**config.mk**
```make
export PLATFORM = asap7
export DESIGN_NAME = video_line_buffer
export DESIGN_NICKNAME = d
export VERILOG_FILES = /design/src/rtl/video_pkg.sv /design/src/rtl/video_line_ram.sv /design/src/rtl/video_line_buffer.sv
export SDC_FILE = /design/constraint.sdc
export NUM_CORES = 2
export LEC_CHECK = 0
export BUFFER_PORTS_ARGS = -buffer_cell BUFx4_ASAP7_75t_R
export CAP_MARGIN = 25
export CORE_UTILIZATION = 49
export CORNER = WC
export DETAILED_ROUTE_END_ITERATION = 12
export GPL_TIMING_DRIVEN = 0
export PLACE_DENSITY = 0.67
export SYNTH_ARGS = -nofsm -noshare
export SYNTH_HDL_FRONTEND = slang
export SYNTH_SLANG_ARGS = --single-unit
```
**constraint.sdc**
```tcl
# times in ps, capacitances in fF
create_clock -name I_clock -period 850 [get_ports I_clock]
set_input_delay 42.5 -clock I_clock [delete_from_list [all_inputs] [get_ports I_clock]]
set_output_delay 42.5 -clock I_clock [all_outputs]
set_load 2 [all_outputs]
```
**src/rtl/video_pkg.sv**
```systemverilog
// Shared video constants, pixel types and the NES palette ROM used by the line buffer
// and the timing generator.
package video_pkg;

    localparam int unsigned LINE_W = 256;
    localparam int unsigned IDX_W  = 6;
    localparam int unsigned PTR_W  = $clog2(LINE_W);
    localparam int unsigned RAM_AW = PTR_W + 1;
    localparam int unsigned HPOS_W = 9;
    localparam int unsigned COL_W  = 8;
    localparam int unsigned PAL_N  = 64;

    typedef logic [IDX_W-1:0] pal_idx_t;

    typedef struct packed {
        logic [COL_W-1:0] r;
        logic [COL_W-1:0] g;
        logic [COL_W-1:0] b;
    } rgb_t;

    typedef enum logic {
        FILL = 1'b0,
        FULL = 1'b1
    } wr_state_t;

    localparam logic [23:0] NES_PALETTE [PAL_N] = '{
        24'h7C7C7C, 24'h0000FC, 24'h0000BC, 24'h4428BC, 24'h940084, 24'hA80020, 24'hA81000, 24'h881400,
        24'h503000, 24'h007800, 24'h006800, 24'h005800, 24'h004058, 24'h000000, 24'h000000, 24'h000000,
        24'hBCBCBC, 24'h0078F8, 24'h0058F8, 24'h6844FC, 24'hD800CC, 24'hE40058, 24'hF83800, 24'hE45C10,
        24'hAC7C00, 24'h00B800, 24'h00A800, 24'h00A844, 24'h008888, 24'h000000, 24'h000000, 24'h000000,
        24'hF8F8F8, 24'h3CBCFC, 24'h6888FC, 24'h9878F8, 24'hF878F8, 24'hF85898, 24'hF87858, 24'hFCA044,
        24'hF8B800, 24'hB8F818, 24'h58D854, 24'h58F898, 24'h00E8D8, 24'h787878, 24'h000000, 24'h000000,
        24'hFCFCFC, 24'hA4E4FC, 24'hB8B8F8, 24'hD8B8F8, 24'hF8B8F8, 24'hF8A4C0, 24'hF0D0B0, 24'hFCE0A8,
        24'hF8D878, 24'hD8F878, 24'hB8F8B8, 24'hB8F8D8, 24'h00FCFC, 24'hF8D8F8, 24'h000000, 24'h000000
    };

    // Grey ramp: index replicated into the top bits so 63 maps to full white.
    function automatic rgb_t grey_rgb(input pal_idx_t idx);
        logic [COL_W-1:0] v;
        v = {idx, idx[IDX_W-1:IDX_W-2]};
        return '{r: v, g: v, b: v};
    endfunction

    function automatic rgb_t palette_rgb(input pal_idx_t idx);
        return rgb_t'(NES_PALETTE[idx]);
    endfunction

endpackage

```
**src/rtl/video_line_ram.sv**
```systemverilog
// Two-bank scanline RAM: one write port, one registered read port, address = {bank, ptr}.
module video_line_ram
    import video_pkg::*;
(
    input  logic              I_clock,
    input  logic              wr_en,
    input  logic [RAM_AW-1:0] wr_addr,
    input  pal_idx_t          wr_data,
    input  logic [RAM_AW-1:0] rd_addr,
    output pal_idx_t          rd_data
);

    pal_idx_t mem_q [2*LINE_W];
    pal_idx_t rd_data_q;

    // Storage is deliberately left out of reset so it maps onto a plain RAM macro.
    always_ff @(posedge I_clock) begin
        if (wr_en) begin
            mem_q[wr_addr] <= wr_data;
        end
        rd_data_q <= mem_q[rd_addr];
    end

    assign rd_data = rd_data_q;

endmodule

```
**src/rtl/video_line_buffer.sv**
```systemverilog
// Double-buffered scanline store between pixel generator and video timing stage.
// Define LINEBUF_PALETTE_EN to map indices through the NES palette (latency 2); otherwise grey ramp.
module video_line_buffer
    import video_pkg::*;
(
    input  logic              I_clock,
    input  logic              I_reset,
    input  logic              I_pix_valid,
    input  logic [IDX_W-1:0]  I_pix_index,
    output logic              O_pix_ready,
    input  logic              I_frame_start,
    input  logic              I_rd_active,
    input  logic [HPOS_W-1:0] I_rd_hpos,
    input  logic              I_rd_line_end,
    output logic [COL_W-1:0]  O_red,
    output logic [COL_W-1:0]  O_green,
    output logic [COL_W-1:0]  O_blue,
    output logic              O_underrun
);

    wr_state_t         state_q, state_d;
    logic [PTR_W-1:0]  wr_ptr_q, wr_ptr_d;
    logic              wr_bank_q, wr_bank_d;
    logic              pix_ready_q, pix_ready_d;
    logic              underrun_q, underrun_d;
    logic              rd_active_q, rd_active_d;
    logic              wr_fire_c, last_wr_c, swap_c, rd_ok_c;
    pal_idx_t          rd_idx;

    // Frame start wins over a simultaneous pixel, so that pixel is dropped.
    assign wr_fire_c = I_pix_valid && (state_q == FILL) && !I_frame_start;
    assign last_wr_c = wr_fire_c && (wr_ptr_q == PTR_W'(LINE_W - 1));
    assign swap_c    = I_rd_line_end && ((state_q == FULL) || last_wr_c);
    assign rd_ok_c   = I_rd_active && (I_rd_hpos < HPOS_W'(LINE_W));

    always_ff @(posedge I_clock or negedge I_reset) begin
        if (!I_reset) begin
            state_q     <= FILL;
            wr_ptr_q    <= '0;
            wr_bank_q   <= 1'b0;
            pix_ready_q <= 1'b1;
            underrun_q  <= 1'b0;
            rd_active_q <= 1'b0;
        end else begin
            state_q     <= state_d;
            wr_ptr_q    <= wr_ptr_d;
            wr_bank_q   <= wr_bank_d;
            pix_ready_q <= pix_ready_d;
            underrun_q  <= underrun_d;
            rd_active_q <= rd_active_d;
        end
    end

    // Next state: pixel write, then line-end swap, then frame-start rewind of the write side.
    always_comb begin
        state_d   = state_q;
        wr_ptr_d  = wr_ptr_q;
        wr_bank_d = wr_bank_q;
        if (wr_fire_c) begin
            if (last_wr_c) begin
                state_d = FULL;
            end else begin
                wr_ptr_d = wr_ptr_q + PTR_W'(1);
            end
        end
        if (swap_c) begin
            wr_bank_d = !wr_bank_q;
            wr_ptr_d  = '0;
            state_d   = FILL;
        end
        if (I_frame_start) begin
            wr_ptr_d = '0;
            state_d  = FILL;
        end
    end

    always_comb begin
        pix_ready_d = 1'b0;
        underrun_d  = 1'b0;
        rd_active_d = rd_ok_c;
        pix_ready_d = (state_d == FILL);
        underrun_d  = I_rd_line_end && !swap_c;
    end

    video_line_ram u_ram (
        .I_clock (I_clock),
        .wr_en   (wr_fire_c),
        .wr_addr ({wr_bank_q, wr_ptr_q}),
        .wr_data (I_pix_index),
        .rd_addr ({!wr_bank_q, I_rd_hpos[PTR_W-1:0]}),
        .rd_data (rd_idx)
    );

`ifdef LINEBUF_PALETTE_EN
    rgb_t rgb_q, rgb_d;

    always_comb begin
        rgb_d = rgb_t'('0);
        if (rd_active_q) begin
            rgb_d = palette_rgb(rd_idx);
        end
    end

    always_ff @(posedge I_clock or negedge I_reset) begin
        if (!I_reset) begin
            rgb_q <= rgb_t'('0);
        end else begin
            rgb_q <= rgb_d;
        end
    end

    assign O_red   = rgb_q.r;
    assign O_green = rgb_q.g;
    assign O_blue  = rgb_q.b;
`else
    rgb_t rgb_c;

    // Blank flag travels with the RAM read so masking lines up with the data.
    always_comb begin
        rgb_c = rgb_t'('0);
        if (rd_active_q) begin
            rgb_c = grey_rgb(rd_idx);
        end
    end

    assign O_red   = rgb_c.r;
    assign O_green = rgb_c.g;
    assign O_blue  = rgb_c.b;
`endif

    assign O_pix_ready = pix_ready_q;
    assign O_underrun  = underrun_q;

endmodule

```
**asap7_excerpts/config.mk**
```make
# Some lines of asap7/config.mk
# The design's config.mk overrides what is set with ?=.
export DONT_USE_CELLS          = *x1p*_ASAP7* *xp*_ASAP7*
export DONT_USE_CELLS          += SDF* ICG*
export MIN_ROUTING_LAYER       ?= M2
export MIN_CLK_ROUTING_LAYER   ?= M4
export MAX_ROUTING_LAYER       ?= M7
```
**asap7_excerpts/tech.lef**
```lef
# Some lines of asap7/lef/asap7_tech_1x_201209.lef
LAYER M1
  TYPE ROUTING ;
  DIRECTION VERTICAL ;
  PITCH 0.036 ;
  WIDTH 0.018 ;
END M1
LAYER M2
  TYPE ROUTING ;
  DIRECTION HORIZONTAL ;
  WIDTH 0.018 ;
  PITCH 0.045 0.036 ;
END M2
LAYER M3
  TYPE ROUTING ;
  DIRECTION VERTICAL ;
  PITCH 0.036 ;
  WIDTH 0.018 ;
END M3
LAYER M4
  TYPE ROUTING ;
  DIRECTION HORIZONTAL ;
  PITCH 0.048 ;
  WIDTH 0.024 ;
END M4
LAYER M5
  TYPE ROUTING ;
  DIRECTION VERTICAL ;
  PITCH 0.048 ;
  WIDTH 0.024 ;
END M5
LAYER M6
  TYPE ROUTING ;
  DIRECTION HORIZONTAL ;
  PITCH 0.064 ;
  WIDTH 0.032 ;
END M6
LAYER M7
  TYPE ROUTING ;
  DIRECTION VERTICAL ;
  PITCH 0.064 ;
  WIDTH 0.032 ;
  TYPE ROUTING ;
  DIRECTION VERTICAL ;
END M7
# Some lines of asap7/lef/asap7sc7p5t_28_R_1x_220121a.lef
SITE asap7sc7p5t
  CLASS CORE ;
  SIZE 0.054 BY 0.270 ;
END asap7sc7p5t
```
**asap7_excerpts/setRC.tcl**
```tcl
# Some lines of asap7/setRC.tcl
# Resistance in kohm and capacitance in fF, per um of wire. Final timing uses extracted values instead.
set_layer_rc -layer M2 -resistance 4.62311E-02 -capacitance 1.84542E-01
set_layer_rc -layer M3 -resistance 3.63251E-02 -capacitance 1.53955E-01
set_layer_rc -layer M4 -resistance 2.03083E-02 -capacitance 1.89434E-01
set_layer_rc -layer M5 -resistance 1.93005E-02 -capacitance 1.71593E-01
set_layer_rc -layer M6 -resistance 1.18619E-02 -capacitance 1.76146E-01
set_layer_rc -layer M7 -resistance 1.25311E-02 -capacitance 1.47030E-01
set_wire_rc -signal -resistance 3.23151E-02 -capacitance 1.73323E-01
set_wire_rc -clock -resistance 5.13971E-02 -capacitance 1.44549E-01
```
**asap7_excerpts/cells.lib**
```liberty
/* An excerpt, not the whole library; the values are those that the flow read. It holds, for a
   selection of cell families, the type with the most instances after synthesis. It also covers part
   of the worst setup path after layout. Some of that path's arcs have their delay table, in full.
   Of an arc's conditions, only those that set its delay on the path are kept. All files have the
   units and conditions of the first. Everything else is left out. */
/* asap7/lib/NLDM/asap7sc7p5t_AO_RVT_SS_nldm_211120.lib.gz */
library (asap7sc7p5t_AO_RVT_SS_nldm_211120) {
  delay_model : table_lookup;
  capacitive_load_unit (1,ff);
  leakage_power_unit : "1pW";
  time_unit : "1ps";
  voltage_unit : "1V";
  nom_temperature : 100;
  nom_voltage : 0.63;
  operating_conditions (PVT_0P63V_100C) {
    process : 1;
    temperature : 100;
    voltage : 0.63;
  }
  lu_table_template (delay_template_7x7_x1) {
    variable_1 : input_net_transition;
    variable_2 : total_output_net_capacitance;
  }
  cell (AO21x1_ASAP7_75t_R) {
    area : 0.08748;
    leakage_power () {
      value : 1595.57;
    }
    pin (Y) {
      direction : output;
      function : "(A1 * A2) + (B)";
    }
    pin (A1) {
      direction : input;
      capacitance : 0.514506;
      rise_capacitance : 0.514506;
      fall_capacitance : 0.50706;
    }
    pin (A2) {
      direction : input;
      capacitance : 0.528252;
      rise_capacitance : 0.528014;
      fall_capacitance : 0.528252;
    }
    pin (B) {
      direction : input;
      capacitance : 0.529141;
      rise_capacitance : 0.525341;
      fall_capacitance : 0.529141;
    }
  }
  cell (AOI22x1_ASAP7_75t_R) {
    area : 0.1458;
    pin (Y) {
      direction : output;
      function : "(!A1 * !B1) + (!A1 * !B2) + (!A2 * !B1) + (!A2 * !B2)";
      timing () {
        related_pin : "B2";
        timing_sense : negative_unate;
        timing_type : combinational;
        when : "(!A1 * A2 * B1)";
        cell_rise (delay_template_7x7_x1) {
          index_1 ("5, 10, 20, 40, 80, 160, 320");
          index_2 ("0.72, 1.44, 2.88, 5.76, 11.52, 23.04, 46.08");
          values ( \
            "17.6919, 22.3702, 31.597, 49.8958, 86.3605, 159.206, 304.801", \
            "19.0044, 23.7529, 33.0249, 51.3714, 87.8732, 160.744, 306.332", \
            "21.4683, 26.244, 35.5771, 53.9662, 90.4923, 163.414, 309.022", \
            "25.736, 31.018, 40.4859, 58.9879, 95.6046, 168.523, 314.171", \
            "31.3758, 37.7522, 49.1499, 69.1071, 105.761, 178.872, 324.092", \
            "38.6992, 47.012, 61.0958, 85.153, 125.862, 199.018, 344.567", \
            "48.3519, 58.9543, 77.3348, 107.864, 156.89, 239.218, 385.791" \
          );
        }
      }
    }
    pin (A1) {
      direction : input;
      capacitance : 0.987656;
      rise_capacitance : 0.987656;
      fall_capacitance : 0.974567;
    }
    pin (A2) {
      direction : input;
      capacitance : 1.12209;
      rise_capacitance : 1.12209;
      fall_capacitance : 1.12164;
    }
    pin (B1) {
      direction : input;
      capacitance : 0.901128;
      rise_capacitance : 0.901128;
      fall_capacitance : 0.89825;
    }
    pin (B2) {
      direction : input;
      capacitance : 1.03835;
      rise_capacitance : 1.02874;
      fall_capacitance : 1.03835;
    }
  }
}
/* asap7/lib/NLDM/asap7sc7p5t_INVBUF_RVT_SS_nldm_220122.lib.gz */
library (asap7sc7p5t_INVBUF_RVT_SS_nldm_211120) {
  lu_table_template (delay_template_7x7_x1) {
    variable_1 : input_net_transition;
    variable_2 : total_output_net_capacitance;
  }
  cell (BUFx2_ASAP7_75t_R) {
    area : 0.0729;
    pin (Y) {
      direction : output;
      function : "A";
      timing () {
        related_pin : "A";
        timing_sense : positive_unate;
        timing_type : combinational;
        cell_rise (delay_template_7x7_x1) {
          index_1 ("5, 10, 20, 40, 80, 160, 320");
          index_2 ("1.44, 2.88, 5.76, 11.52, 23.04, 46.08, 92.16");
          values ( \
            "24.4071, 29.7048, 39.3654, 58.0474, 95.0163, 168.819, 316.285", \
            "26.3042, 31.6256, 41.1868, 59.9505, 96.839, 170.67, 318.201", \
            "29.897, 35.1704, 44.8399, 63.53, 100.531, 174.337, 321.807", \
            "36.702, 41.9959, 51.6744, 70.2806, 107.291, 181.112, 328.579", \
            "46.8935, 52.3365, 62.1418, 80.8792, 117.768, 191.583, 339.081", \
            "60.9308, 66.7068, 76.5867, 95.437, 132.318, 205.994, 353.48", \
            "79.8397, 86.3696, 96.8407, 115.442, 152.355, 226.391, 373.977" \
          );
        }
      }
    }
    pin (A) {
      direction : input;
      capacitance : 0.5065;
      rise_capacitance : 0.5065;
      fall_capacitance : 0.506375;
    }
  }
}
/* asap7/lib/NLDM/asap7sc7p5t_SEQ_RVT_SS_nldm_220123.lib */
library (asap7sc7p5t_SEQ_RVT_SS_nldm_220123) {
  cell (DFFHQNx1_ASAP7_75t_R) {
    area : 0.2916;
    leakage_power () {
      value : 3148.24;
    }
    pin (QN) {
      direction : output;
      function : "IQN";
    }
    pin (CLK) {
      direction : input;
      capacitance : 0.446638;
      rise_capacitance : 0.446567;
      fall_capacitance : 0.446638;
    }
    pin (D) {
      direction : input;
      capacitance : 0.524726;
      rise_capacitance : 0.524726;
      fall_capacitance : 0.518657;
    }
    ff (IQN,IQNN) {
      clocked_on : "CLK";
      next_state : "!D";
    }
  }
}
/* asap7/lib/NLDM/asap7sc7p5t_SIMPLE_RVT_SS_nldm_211120.lib.gz */
library (asap7sc7p5t_SIMPLE_RVT_SS_nldm_211120) {
  lu_table_template (delay_template_7x7_x1) {
    variable_1 : input_net_transition;
    variable_2 : total_output_net_capacitance;
  }
  cell (AND2x2_ASAP7_75t_R) {
    area : 0.08748;
    pin (Y) {
      direction : output;
      function : "(A * B)";
      timing () {
        related_pin : "B";
        timing_sense : positive_unate;
        timing_type : combinational;
        cell_rise (delay_template_7x7_x1) {
          index_1 ("5, 10, 20, 40, 80, 160, 320");
          index_2 ("1.44, 2.88, 5.76, 11.52, 23.04, 46.08, 92.16");
          values ( \
            "27.9971, 33.6814, 43.6938, 62.556, 99.6417, 173.513, 321.044", \
            "29.6422, 35.3243, 45.3045, 64.2141, 101.282, 175.126, 322.664", \
            "32.8624, 38.5289, 48.544, 67.4141, 104.511, 178.392, 325.949", \
            "39.1545, 44.7979, 54.791, 73.6516, 110.788, 184.788, 332.309", \
            "48.3686, 54.1786, 64.3634, 83.3068, 120.4, 194.307, 341.884", \
            "61.0362, 67.081, 77.093, 96.362, 133.583, 207.427, 354.98", \
            "77.367, 84.0879, 94.6544, 113.627, 150.68, 225.064, 372.528" \
          );
        }
      }
    }
    pin (A) {
      direction : input;
      capacitance : 0.447496;
      rise_capacitance : 0.447496;
      fall_capacitance : 0.437154;
    }
    pin (B) {
      direction : input;
      capacitance : 0.490388;
      rise_capacitance : 0.489888;
      fall_capacitance : 0.490388;
    }
  }
  cell (NOR2x1_ASAP7_75t_R) {
    area : 0.08748;
    leakage_power () {
      value : 1352.53;
    }
    pin (Y) {
      direction : output;
      function : "(!A * !B)";
    }
    pin (A) {
      direction : input;
      capacitance : 0.940205;
      rise_capacitance : 0.913092;
      fall_capacitance : 0.940205;
    }
    pin (B) {
      direction : input;
      capacitance : 0.955654;
      rise_capacitance : 0.955654;
      fall_capacitance : 0.953931;
    }
  }
}
```
# Cells and area after synthesis, for the excerpt's cell types
[synth_cells_by_type] cell="AO21x1" n=3350 area_um2=293.058
[synth_cells_by_type] cell="NOR2x1" n=3111 area_um2=272.150
[synth_cells_by_type] cell="DFFHQNx1" n=3078 area_um2=897.545
[synth_cells_by_type] cell="BUFx2" n=1512 area_um2=110.225
[synth_cells_by_type] cell="AND2x2" n=550 area_um2=48.114
[synth_cells_by_type] cell="AOI22x1" n=3 area_um2=0.437
[synth_cells_by_type] cell="types not in the excerpt (37)" n=4616 area_um2=471.619
[synth_cells_by_type] cell="all cells" n=16220 area_um2=2093.149

# Cell delays on the worst setup path of the routed design
# With extracted wires. A load is pins plus wire; the timer also models wire resistance, so a delay can differ from the table's value at that load.
[layout_path_start] kind="input to register" input_arrival_ps=42.5
[layout_path_arcs] cell="BUFx3" pins="A to Y" edge_in_out="fall to fall" input_wire_delay_ps=0.2 input_slew_ps=0.5 load_fF=10.00 arc_delay_ps=38.5
[layout_path_arcs] cell="INVx3" pins="A to Y" edge_in_out="fall to rise" input_wire_delay_ps=1.2 input_slew_ps=43.6 load_fF=22.00 arc_delay_ps=60.5
[layout_path_arcs] cell="AND2x2" pins="B to Y" edge_in_out="rise to rise" input_wire_delay_ps=3.4 input_slew_ps=121.0 load_fF=13.22 arc_delay_ps=94.5
[layout_path_arcs] cell="BUFx2" pins="A to Y" edge_in_out="rise to rise" input_wire_delay_ps=1.9 input_slew_ps=106.1 load_fF=26.67 arc_delay_ps=126.9
[layout_path_arcs] cell="BUFx2" pins="A to Y" edge_in_out="rise to rise" input_wire_delay_ps=10.4 input_slew_ps=213.4 load_fF=33.55 arc_delay_ps=160.5
[layout_path_arcs] cell="BUFx2" pins="A to Y" edge_in_out="rise to rise" input_wire_delay_ps=27.2 input_slew_ps=278.0 load_fF=26.46 arc_delay_ps=147.3
[layout_path_arcs] cell="AO221x1" pins="A1 to Y" edge_in_out="rise to rise" input_wire_delay_ps=28.9 input_slew_ps=228.4 load_fF=3.37 arc_delay_ps=109.9
[layout_path_arcs] cell="OA221x2" pins="B2 to Y" edge_in_out="rise to rise" input_wire_delay_ps=1.2 input_slew_ps=62.1 load_fF=2.38 arc_delay_ps=46.8
[layout_path_arcs] cell="AO21x1" pins="B to Y" edge_in_out="rise to rise" input_wire_delay_ps=0.8 input_slew_ps=32.0 load_fF=6.30 arc_delay_ps=63.4
[layout_path_arcs] cell="AOI221x1" pins="A2 to Y" edge_in_out="rise to fall" input_wire_delay_ps=3.4 input_slew_ps=102.6 load_fF=1.14 arc_delay_ps=47.8
[layout_path_arcs] cell="AOI22x1" pins="B2 to Y" edge_in_out="fall to rise" input_wire_delay_ps=0.1 input_slew_ps=59.9 load_fF=2.16 arc_delay_ps=39.4
[layout_path_arcs] cell="AND3x1" pins="B to Y" edge_in_out="rise to rise" input_wire_delay_ps=0.6 input_slew_ps=58.9 load_fF=5.79 arc_delay_ps=80.6
[layout_capture] arrival_ps=1139.6 required_ps=994.9 setup_slack_ps=-144.7

==> flow_metrics.env <==
export IMPL_path_clk_slew_ps=25
export IMPL_synth_top_cell_area_share_pct=42.9
export IMPL_slew_violations=440
export IMPL_rsz0062_at_grt="no"
export IMPL_drt_iter0_drc=7463
export IMPL_yosys_warnings=1
export IMPL_critPathCaptureType="register"
export IMPL_num_vias=201000
export IMPL_violations="slew limit, setup timing"
export IMPL_cp_arrival_ps=1140
export IMPL_cp_start_kind="input pin"
export IMPL_core_area_sq_um=4250
export IMPL_yosysUniqueCellTypes=43
export IMPL_drtPass1Iterations=8
export IMPL_htreeDepth=4
export IMPL_syn_instance_count=16200
export IMPL_port_buffers=36
export IMPL_grt_max_degree=25
export IMPL_dpl_instance_area_sq_um=2120
export IMPL_area_growth_pct=6.42
export IMPL_fin_area_sq_um=2230
export IMPL_hpwl_mm=83.8
export IMPL_start_util_pct=49.3
export IMPL_tns_ps=-4890
export IMPL_n_fill_cell=21900
export IMPL_postCtsSetupRepairBufs=0
export IMPL_synth_compound_area_share_pct=26.3
export IMPL_drcViolationCount=0
export IMPL_fin_ws_ps=-145
export IMPL_drive_gt1_share_pct=26.1
export IMPL_via_per_inst=11.6
export IMPL_synth_largest_area_cell="DFFHQNx1"
export IMPL_outcome="finished, violations left"
export IMPL_worst_path_max_fanout=10
export IMPL_ys_seq_area_share_pct=43.1
export IMPL_synth_ff_type="DFFHQNx1"
export IMPL_detail_route_wl_per_cell_um=7.37
export IMPL_final_core_util_pct=52.4
export IMPL_ant_nets=0
export IMPL_placed_cells=17000
export IMPL_synthXorXnorAreaFrac_pct=0.0230
export IMPL_tightest_slew_ps=391
export IMPL_grt_use_total_pct=31.9
export IMPL_ir_worst_vdd_mv=3.59
export IMPL_synth_area_per_cell_sq_um=0.129
export IMPL_synth_fa_ha_area_share_pct=0
export IMPL_setup_viol=187
export IMPL_totalWireLength_mm=128
export IMPL_min_delay_path_depth=6
export IMPL_clock_latency_ps=196
export IMPL_ys_ff_latch=3091
export IMPL_globalplace_congestion=0.823
export IMPL_die_w_um=67.4
export IMPL_power_density_nw_per_um2=3470
export IMPL_antenna_cells=0
export IMPL_crit_type="input pin to register"
export IMPL_grt_overflow_total=0
export IMPL_clockRootBuffer="BUFx16f"
export IMPL_hold_viol=0
export IMPL_final_nets=16500
export IMPL_first_global_vias=137000
export IMPL_slew_headroom_pct=-22.2
export IMPL_p_leak_nw=28300
export IMPL_syn_cell_area_sq_um=2090
export IMPL_ioPinCount=47
export IMPL_die_area_sq_um=4540
export IMPL_maxCapViolCount=0
export IMPL_clock_sinks=3091
export IMPL_yosys_area_share_simple_pct=23.7
export IMPL_max_clock_freq_mhz=1010
export IMPL_place_worst_setup_slack_ps=-256
export IMPL_clock_path_buffers=4
export IMPL_crit_required_ps=995
export IMPL_finalNonFillerCells=17400
export IMPL_finalClockSkew_ps=24.4
export IMPL_rr_worst_depth=10
export IMPL_async_flop_share_pct=0.421
export IMPL_synth_area_leaders="DFFHQNx1, AO21x1, NOR2x1"
export IMPL_period_needed_ps=995
export IMPL_synth_comb_area_leader="compound AO/OA/AOI/OAI gates"
export IMPL_cts_tree="built"
export IMPL_cts_buffers_inserted=178
export IMPL_die_h_um=67.4
export IMPL_hold_class="input pin to register"
export IMPL_fin_crit_sh_pct=117
export IMPL_grt_pass1_wl_mm=151
export IMPL_rows=241
[placed cells by master, fill, tap and decap left out, types with 42 or more instances in the layout]
cell / count
AND2x2: 550
AND3x1: 161
AO21x1: 3350
AO221x1: 108
AO32x1: 45
AO33x2: 75
AOI211x1: 302
BUFx2: 1566
BUFx24: 179
BUFx3: 91
DFFHQNx1: 3078
INVx1: 567
NAND2x1: 1069
NOR2x1: 3111
OA211x2: 841
OA21x2: 189
OA221x2: 42
OA33x2: 91
OAI21x1: 251
OR2x2: 525
OR3x1: 69
OR4x1: 131
[sequential cells by signal (all words and copies together), names as in the netlist]
name           count
O_pix_ready        1
O_underrun         1
rd_active_q        1
state_q            1
u_ram.mem_q     3072
u_ram.rd_data      6
wr_bank_q          1
wr_ptr_q           8
[per-layer routing]
metal,track usage [%],routed length (um),part of all wire (%),vias up
M7,0.758,503,0.39,-
M6,4.38,3760,2.9,156
M5,22.2,15600,12,2323
M4,32.2,32900,26,9294
M3,50.8,46900,37,30200
M2,53.6,28500,22,104000
M1,-,-,-,55100
[synth_stat cells (131+ instances only)]
cell / count
NAND2x1: 1069
AND2x2: 550
OR4x1: 131
AND3x1: 161
AOI211x1: 302
OR2x2: 525
INVx1: 567
DFFHQNx1: 3078
OA21x2: 189
OA211x2: 841
AO21x1: 3350
BUFx2: 1512
NOR2x1: 3111
OAI21x1: 251
[per-stage QoR]
| step | total power, mW | hold slack, ps |
|---|---|---|
| after floorplan | 3.98 | -0.342 |
| after global placement | 4.40 | 57.7 |
| after detailed placement | 4.40 | 57.9 |
| after CTS | 7.52 | 0.224 |
| after global routing | 7.65 | 16.4 |
| final | 7.74 | 23.9 |
[power breakdown]
group | leakage, nW | internal, mW | switching, mW
Clock | 2170 | 1.97 | 1.35
Combinational | 15900 | 0.240 | 0.705
Sequential | 10300 | 3.42 | 0.0162
Total | 28300 | 5.63 | 2.08
[cells by family after synthesis]
group | after synthesis
AO/OA/AOI/OAI | 5316
XOR/XNOR | 3
flip-flops | 3091
other | 1
buffers and inverters | 2172
AND/OR/NAND/NOR | 5637
[worst max-delay path: stages]
cell and delay (ps):
BUFx3 39, INVx3 60, AND2x2 94, BUFx2 127, BUFx2 160, BUFx2 147, AO221x1 110, OA221x2 47
AO21x1 63, AOI221x1 48, AOI22x1 39, AND3x1 81
[layout make-up]
cell class,instances,area [sq um],share of cell area (%)
repair buffers,105,12.1,0.543
well taps,725,21.1,0.949
clock inverters,36,5.45,0.245
plain buffers,1602,119,5.33
clock buffers,283,95.1,4.27
flip-flops and latches,3091,902,40.5
tie cells,13,0.569,0.0255
inverters,570,25.0,1.12
multi-input cells,11000,1050,47.0
[timing repair]
action                                  4_1_cts  5_1_grt
resized for setup                             4        7
endpoints found under the setup margin        4        4
endpoints found under the hold margin       179        0
hold buffers                                 41        0
pin swaps                                     0        0
[path summary, 6_finish.rpt]
kind / slack [ps] / to / start
max: -145 / u_ram.rd_data[3] / I_rd_hpos[2]
min: 24 / O_underrun / I_rd_line_end
max reg2reg: -62 / u_ram.mem_q[25][1] / state_q
min reg2reg: 82 / u_ram.mem_q[511][2] / u_ram.mem_q[511][2]
max in group asynchronous: 734 / O_pix_ready / I_reset
min in group asynchronous: 32 / O_underrun / I_reset
(Power assumes the default switching activity.)
